--- config.mk ---
export PLATFORM = asap7
export DESIGN_NAME = bin_to_bcd_serial
export DESIGN_NICKNAME = d
export VERILOG_FILES = /design/src/rtl/bin_to_bcd_serial.sv
export SDC_FILE = /design/constraint.sdc
export NUM_CORES = 1
export LEC_CHECK = 0
export BUFFER_PORTS_ARGS = -buffer_cell BUFx3_ASAP7_75t_R
export CAP_MARGIN = 20
export CORE_UTILIZATION = 55
export CORNER = BC
export DETAILED_ROUTE_END_ITERATION = 6
export MAX_ROUTING_LAYER = M5
export PLACE_DENSITY = 0.77
export SYNTH_ARGS = -nofsm -noshare
export SYNTH_HDL_FRONTEND = slang
export SYNTH_SLANG_ARGS = --single-unit
export TNS_END_PERCENT = 10
--- constraint.sdc ---
# times in ps, capacitances in fF
create_clock -name clk -period 368 [get_ports clk]
set_clock_uncertainty 10 [all_clocks]
set_input_delay 36.8 -clock clk [delete_from_list [all_inputs] [get_ports clk]]
set_output_delay 36.8 -clock clk [all_outputs]
set_load 0.5 [all_outputs]
--- src/rtl/bin_to_bcd_serial.sv ---
// rtl/bin_to_bcd_serial.sv - 8-bit binary to 3-digit packed BCD, one shift-add-3 step per clock
module bin_to_bcd_serial (
  input  logic        clk,
  input  logic        rst,
  input  logic        start,
  input  logic [7:0]  bin,
  output logic [11:0] bcd,
  output logic        done,
  output logic        busy,
  output logic        over99
);

  typedef enum logic {IDLE, SHIFT} state_t;

  state_t      state, state_nxt;
  logic [7:0]  sr;
  logic [11:0] acc;
  logic [2:0]  cnt;
  logic [11:0] acc_shift;
  logic        last;

  function automatic logic [3:0] fix(input logic [3:0] d);
    return (d >= 4'd5) ? d + 4'd3 : d;
  endfunction

  // Hundreds never exceeds 2, so the bit shifted out of the accumulator is always 0.
  assign acc_shift = 12'({fix(acc[11:8]), fix(acc[7:4]), fix(acc[3:0]), sr[7]});
  assign last      = (cnt == 3'd7);

  always_ff @(posedge clk or posedge rst) begin
    if (rst) state <= IDLE;
    else     state <= state_nxt;
  end

  always_comb begin
    state_nxt = state;
    case (state)
      IDLE:    if (start) state_nxt = SHIFT;
      SHIFT:   if (last)  state_nxt = IDLE;
      default: state_nxt = IDLE;
    endcase
  end

  always_ff @(posedge clk or posedge rst) begin
    if (rst) begin
      sr     <= '0;
      acc    <= '0;
      cnt    <= '0;
      bcd    <= '0;
      done   <= 1'b0;
      busy   <= 1'b0;
      over99 <= 1'b0;
    end else begin
      done <= 1'b0;
      case (state)
        IDLE: begin
          if (start) begin
            sr   <= bin;
            acc  <= '0;
            cnt  <= '0;
            busy <= 1'b1;
          end
        end
        SHIFT: begin
          sr  <= {sr[6:0], 1'b0};
          acc <= acc_shift;
          cnt <= cnt + 3'd1;
          // Result is published only here so the display never shows partial values.
          if (last) begin
            bcd    <= acc_shift;
            over99 <= |acc_shift[11:8];
            done   <= 1'b1;
            busy   <= 1'b0;
          end
        end
        default: ;
      endcase
    end
  end

endmodule
==> results of run 1 <==
[power by group]
part | switching [W] | internal (W)
Combinational | 0.000193 | 0.000239
Sequential | 0.0000896 | 0.000276
Clock | 0.0000460 | 0.0000219
Total | 0.000328 | 0.000536
[logic make-up (layout without fill, tap and decap cells)]
| kind of cell | Yosys count | count (layout) |
|---|---|---|
| compound gates | 62 | 62 |
| buf+inv | 41 | 65 |
| xor+xnor | 4 | 4 |
| other cells | 1 | 39 |
| flops | 39 | 39 |
| simple gates | 53 | 53 |
[flip-flops by register name (all words and copies together) (netlist names)]
name    count
bcd        12
busy        1
over99      1
sr          8
cnt         3
state       1
done        1
acc        12
[worst max path at each step]
stage | cells after the start | end | startpoint
4_1_cts | 4 | bcd[7]$_DFFE_PP0P_ | state$_DFF_PP0_
2_1_floorplan | 4 | bcd[3]$_DFFE_PP0P_ | cnt[0]$_DFFE_PP0P_
3_5_place_dp | 4 | bcd[7]$_DFFE_PP0P_ | state$_DFF_PP0_
3_3_place_gp | 4 | bcd[7]$_DFFE_PP0P_ | state$_DFF_PP0_
6_report | 4 | bcd[7]$_DFFE_PP0P_ | state$_DFF_PP0_
5_1_grt | 4 | bcd[5]$_DFFE_PP0P_ | state$_DFF_PP0_
[synth_stat cells, drive strengths merged]
cell type / instances
AO32: 2
XOR2: 1
OA31: 1
TIEHI: 1
XNOR2: 3
OR2: 1
BUF: 11
AOI21: 10
DFFASRHQN: 39
OR3: 10
OR4: 1
NAND2: 24
AND3: 8
INV: 30
OAI22: 2
AO21: 15
OA211: 12
OAI21: 9
AND2: 7
NOR2: 2
OA21: 11
[final cells by class]
class | instances | area [sq um] | share of cell area
tie | 39 | 1.71 | 0.0493
multi-input combinational | 119 | 12.1 | 0.350
sequential | 39 | 14.8 | 0.427
clock buffer | 6 | 0.437 | 0.0126
timing repair buffer | 29 | 2.70 | 0.0780
inverter | 30 | 1.36 | 0.0392
tap | 52 | 1.52 | 0.0438
[per-stage QoR]
step | std cells | total power (W) | cell area (sq um) | util
floorplan | 238 | 0.000737 | 31.1 | -
global placement | 305 | 0.000796 | 33.7 | 0.664
detailed placement | 307 | 0.000802 | 34.1 | 0.671
CTS | 314 | 0.000867 | 34.6 | 0.681
global route | 314 | 0.000899 | 34.6 | 0.681
finish | 314 | 0.000865 | 34.6 | 0.681
[repair_timing]
action	in CTS	in global routing
setup buffers	0	0
hold buffers	1	0
hold endpoints to repair	3	0
[routing by layer]
| metal | share of wire | wire (microns) |
|---|---|---|
| M5 | 0.032 | 15 |
| M4 | 0.090 | 42 |
| M6 | 0 | 0 |
| M7 | 0 | 0 |
| M3 | 0.53 | 248 |
| M2 | 0.34 | 158 |
==> results.toml, run 1 <==
[placement]
gp_congestion = 0.570
hpwl_microns = 355
dp_slack_ps = 167
portBuffers = 25

[sta]
fin_hold_ws_ps = 5.76
final_max_slew_viol_count = 0
hold_violations = 0
rsz0062_at_grt = "no"
max_slew_margin = 0.648
tns_ps = 0
setup_violations = 0
period_needed_ps = 205
max_freq_mhz = 4870
fin_crit_sh = 0.558
worstMarginPinSlew_ps = 113
timing.final.ws_setup_ps = 163

[floorplan]
die_area_sq_um = 86.8
fp.coreArea_sq_um = 50.8
std_cell_rows = 26
die_x_microns = 9.31
ioPinCount = 26
initial_utilization = 0.579
die_h_microns = 9.31

[clock_network]
cts_resized = 0
path_clk_slew_ps = 22
cts_tree = "done"
cts_root_buffer = "BUFx2"
clock_sinks = 39
cts_made_buffers = 5
htreeDepth = 2
cts_buffer_depth = 2
clock_latency_ps = 38

[global_route]
grt_overflow = 0
gr-usage-m2 = 0.152
grt_use_total = 0.0920
grtUsagem3 = 0.147
grt_max_degree = 21
top_usage_layer = "M2"
grt_first_pass_wirelength_microns = 801
use_m4 = 0.0220
first_global_vias = 1846

[status]
status = "finished clean"

[synthesis]
synthTopCellsByArea = "DFFASRHQNx1 50%, NAND2x1 7.1%, OA211x2 4.8%"
synthXorXnorAreaFrac = 0.0218
syn_area_per_cell_sq_um = 0.147
synth-seq-cells = 39
synth_compound_area_frac = 0.231
seq_area_frac_synth = 0.502
synth_area_leader_cell = "DFFASRHQNx1"
synth_fa_ha_area_frac = 0
ys_warn_count = 1
synth_comb_area_leader = "compound AO/OA/AOI/OAI gates"
netlist.area_leader.share = 0.502
synthCells = 200
ys_types = 24
netlist_area_sq_um = 29.4
synthSimpleGateAreaFrac = 0.159

[detailed_routing]
postRouteAntennaNets = 0
wl_microns = 465
vias_per_cell = 6.12
num_vias = 1921
drc = 0
first_iter_violations = 22
avgRoutedWirePerCell_microns = 1.48
drt_pre_antenna_iters = 4

[pwr]
p_leak_nw = 16.0
p_per_area_nw_per_um2 = 25000
peakVddDrop_uv = 4700

[job]
cap_viol_max_count = 0

[worst_setup_path]
crit_path_max_fanout = 16
r2r_slack_ps = 163
critical_path_required_ps = 391
cp_data_arrival_time_ps = 228
cp_num_buf_inv = 1
crit_type = "reg -> reg"
r2r_cells = 4
slowest_delay_ps = 69
crit_chain = "OR4x2 > INVx4 > OA211x2 > AOI21x1"
cpLargestDelayFamily = "flip-flops"
cp_slowest_cell = "DFFASRHQNx1"
r2r-start = "state$_DFF_PP0_"
critPathLaunchType = "flip-flop"
r2r-end = "bcd[7]$_DFFE_PP0P_"
cp-end-kind = "flip-flop"

[cells_and_area]
n_antenna_cell = 0
layout.nets = 274
area_delta_synth_final_pct = 17.6
final_cell_mix = "39 x DFFASRHQNx1, 39 x TIEHIx1, 29 x INVx1"
drive_gt1_frac = 0.279
fillers = 291

[min_path]
whs_path_depth = 2
min_to = "sr[0]$_DFFE_PP0P_"
hp-class = "in -> reg"
min-delay-start = "bin[0]"
Power figures use the tool's default switching activity.
==> run 2: changes to the inputs <==
--- a/config.mk
+++ b/config.mk
@@ -5,6 +5,7 @@
 export SDC_FILE = /design/constraint.sdc
 export NUM_CORES = 1
 export LEC_CHECK = 0
+export ABC_AREA = 1
 export BUFFER_PORTS_ARGS = -buffer_cell BUFx3_ASAP7_75t_R
 export CAP_MARGIN = 20
 export CORE_UTILIZATION = 55
==> constraint.sdc (replaced) <==
# times in ps, capacitances in fF
create_clock -name clk -period 200 [get_ports clk]
set_clock_uncertainty 10 [all_clocks]
set_input_delay 20 -clock clk [delete_from_list [all_inputs] [get_ports clk]]
set_output_delay 20 -clock clk [all_outputs]
set_load 0.5 [all_outputs]
==> results.toml, run 2 <==
[clock_network]
path_clk_slew_ps = 24
cts_setup_buffers = 0
cts_made_buffers = 5
clock_sinks = 39
htreeDepth = 2
cts_hold_buf = 15
cts_resized = 0
cts_buffer_depth = 2
clock_latency_ps = 38
cts_tree = "done"
cts_root_buffer = "BUFx2"

[worst_setup_path]
r2r_slack_ps = 21
cp-end-kind = "flip-flop"
crit_type = "reg -> reg"
crit_chain = "OR4x2 > BUFx6f > NOR2x1 > AO21x1"
critPathLaunchType = "flip-flop"
slowest_delay_ps = 58
crit_path_max_fanout = 17
cp_slowest_cell = "OR4x2"
cp_data_arrival_time_ps = 196
critical_path_required_ps = 216

[synthesis]
synth_common_cells = "39 x DFFASRHQNx1, 37 x INVx1, 17 x AO21x1"
synthTopCellsByArea = "DFFASRHQNx1 52%, INVx1 5.7%, AO21x1 5.2%"
synthSimpleGateAreaFrac = 0.132
ys_warn_count = 1
synth_compound_area_frac = 0.217
synth_fa_ha_area_frac = 0
ys_async_sr_fraction = 1.00
yosysMostFrequentCell = "DFFASRHQNx1"
netlist.area_leader.share = 0.518
synth-seq-cells = 39
syn_area_per_cell_sq_um = 0.149
synth_area_leader_cell = "DFFASRHQNx1"
synth_ff_type = "DFFASRHQNx1"
ys_types = 23
synthXorXnorAreaFrac = 0.0393
seq_area_frac_synth = 0.518
synth_comb_area_leader = "compound AO/OA/AOI/OAI gates"
netlist_area_sq_um = 28.6
synthCells = 192

[floorplan]
die_area_sq_um = 84.8
fp.coreArea_sq_um = 50.0
initial_utilization = 0.571
ioPinCount = 26
std_cell_rows = 26
die_h_microns = 9.21
die_x_microns = 9.21

[job]
cap_viol_max_count = 0

[sta]
period_needed_ps = 179
max_slew_margin = 0.727
tns_ps = 0
max_freq_mhz = 5570
rsz0062_at_grt = "no"
hold_violations = 0
final_max_slew_viol_count = 0
fin_crit_sh = 0.897
worstMarginPinSlew_ps = 87.5
setup_violations = 0

[cells_and_area]
fillers = 242
multi_input_area_sq_um = 11.1
n_antenna_cell = 0
final_cell_mix = "39 x DFFASRHQNx1, 39 x TIEHIx1, 37 x INVx1"
layout.nets = 285
area_delta_synth_final_pct = 24.6
drive_gt1_frac = 0.291
reg_top3 = "acc x12, bcd x12, sr x8"
postLayoutCellArea_sq_um = 35.6
ff_latch_area_sq_um = 14.8

[detailed_routing]
drc = 0
postRouteAntennaNets = 0
first_iter_violations = 15
avgRoutedWirePerCell_microns = 1.38
vias_per_cell = 5.60
wl_microns = 451
wl_m4_microns = 34
dr_wl_m3_microns = 227
m2_length_microns = 175
num_vias = 1830
drt_pre_antenna_iters = 2

[global_route]
use_m4 = 0.0266
grt_use_total = 0.0912
grtUsagem3 = 0.139
top_usage_layer = "M2"
grt_first_pass_wirelength_microns = 769
grt_overflow = 0
first_global_vias = 1760
gr-usage-m2 = 0.156
grt_max_degree = 40

[pwr]
p_leak_nw = 16.1
finalPower_w = 0.00166
peakVddDrop_uv = 9490
p_per_area_nw_per_um2 = 46800

[placement]
gp_congestion = 0.537
hpwl_microns = 323
place_area_sq_um = 33.7
portBuffers = 25

[min_path]
hp-class = "in -> reg"

[status]
status = "finished clean"
[run 2: cell types whose count changed after synthesis, sizes merged, moves of 3 or more]
cell	before	now
OAI22	2	7
INV	30	38
OR3	10	1
AND3	8	1
NOR2	2	11
OA211	12	0
XOR2	1	6
AND2	7	10
NAND2	24	13
OA21	11	3
AO22	0	8
[run 2: path summary, 6_finish.rpt]
path | depth (start not counted) | start | endpoint
worst max register to register | 4 | cnt[1]$_DFFE_PP0P_ | bcd[8]$_DFFE_PP0P_
worst min register to register | 1 | bcd[10]$_DFFE_PP0P_ | bcd[10]$_DFFE_PP0P_
worst max-delay path | 4 | cnt[1]$_DFFE_PP0P_ | bcd[8]$_DFFE_PP0P_
worst min-delay path | 4 | bin[3] | sr[3]$_DFFE_PP0P_
min in group asynchronous | 4 | rst | acc[8]$_DFFE_PP0P_
max in group asynchronous | 4 | rst | bcd[2]$_DFFE_PP0P_
[run 2: cells by family (layout without fill, tap and decap cells)]
kind of cell	Yosys count	after routing
and+or+nand+nor	41	41
xor gates and xnor gates	7	7
AOI/OAI and AO/OA	55	55
buffers and inverters	49	94
other	1	39
DFF	39	39
[run 2: area by class of cell]
type / count / area share
Sequential cell: 39 / 0.415
Tap cell: 52 / 0.0426
Timing Repair Buffer: 48 / 0.113
Clock buffer: 8 / 0.0221
Multi-Input combinational cell: 103 / 0.311
Inverter: 38 / 0.0471
Tie cell: 39 / 0.0479
[run 2: per-layer routing]
layer | share of wire | vias to the layer above
M1 | - | 726
M2 | 0.39 | 1008
M3 | 0.50 | 80
M4 | 0.075 | 16
M5 | 0.029 | 0
M6 | 0 | 0
M7 | 0 | -
[run 2: worst max-delay path, delay by kind of cell (launching register included)]
family | cells | cell delay, ps
flip-flops | 1 | 51
AND/OR/NAND/NOR | 2 | 67
AO/OA/AOI/OAI | 1 | 12
buffers and inverters | 1 | 26
[run 2: stage by stage]
step / setup slack [ps] / hold slack, ps / utilization / std cells
2_1_floorplan: 37.0 / 12.9 / - / 230
3_3_place_gp: 26.5 / 23.8 / 0.674 / 304
3_5_place_dp: 24.7 / 23.9 / 0.674 / 304
4_1_cts: 21.4 / 3.10 / 0.711 / 327
5_1_grt: 16.8 / 2.06 / 0.711 / 327
6_report: 20.5 / 4.74 / 0.711 / 327
[run 2: power breakdown]
part	leakage, nW	switching [W]	internal, W
Sequential	4.44	0.000110	0.000485
Clock	0.565	0.0000910	0.0000849
Combinational	11.1	0.000454	0.000439
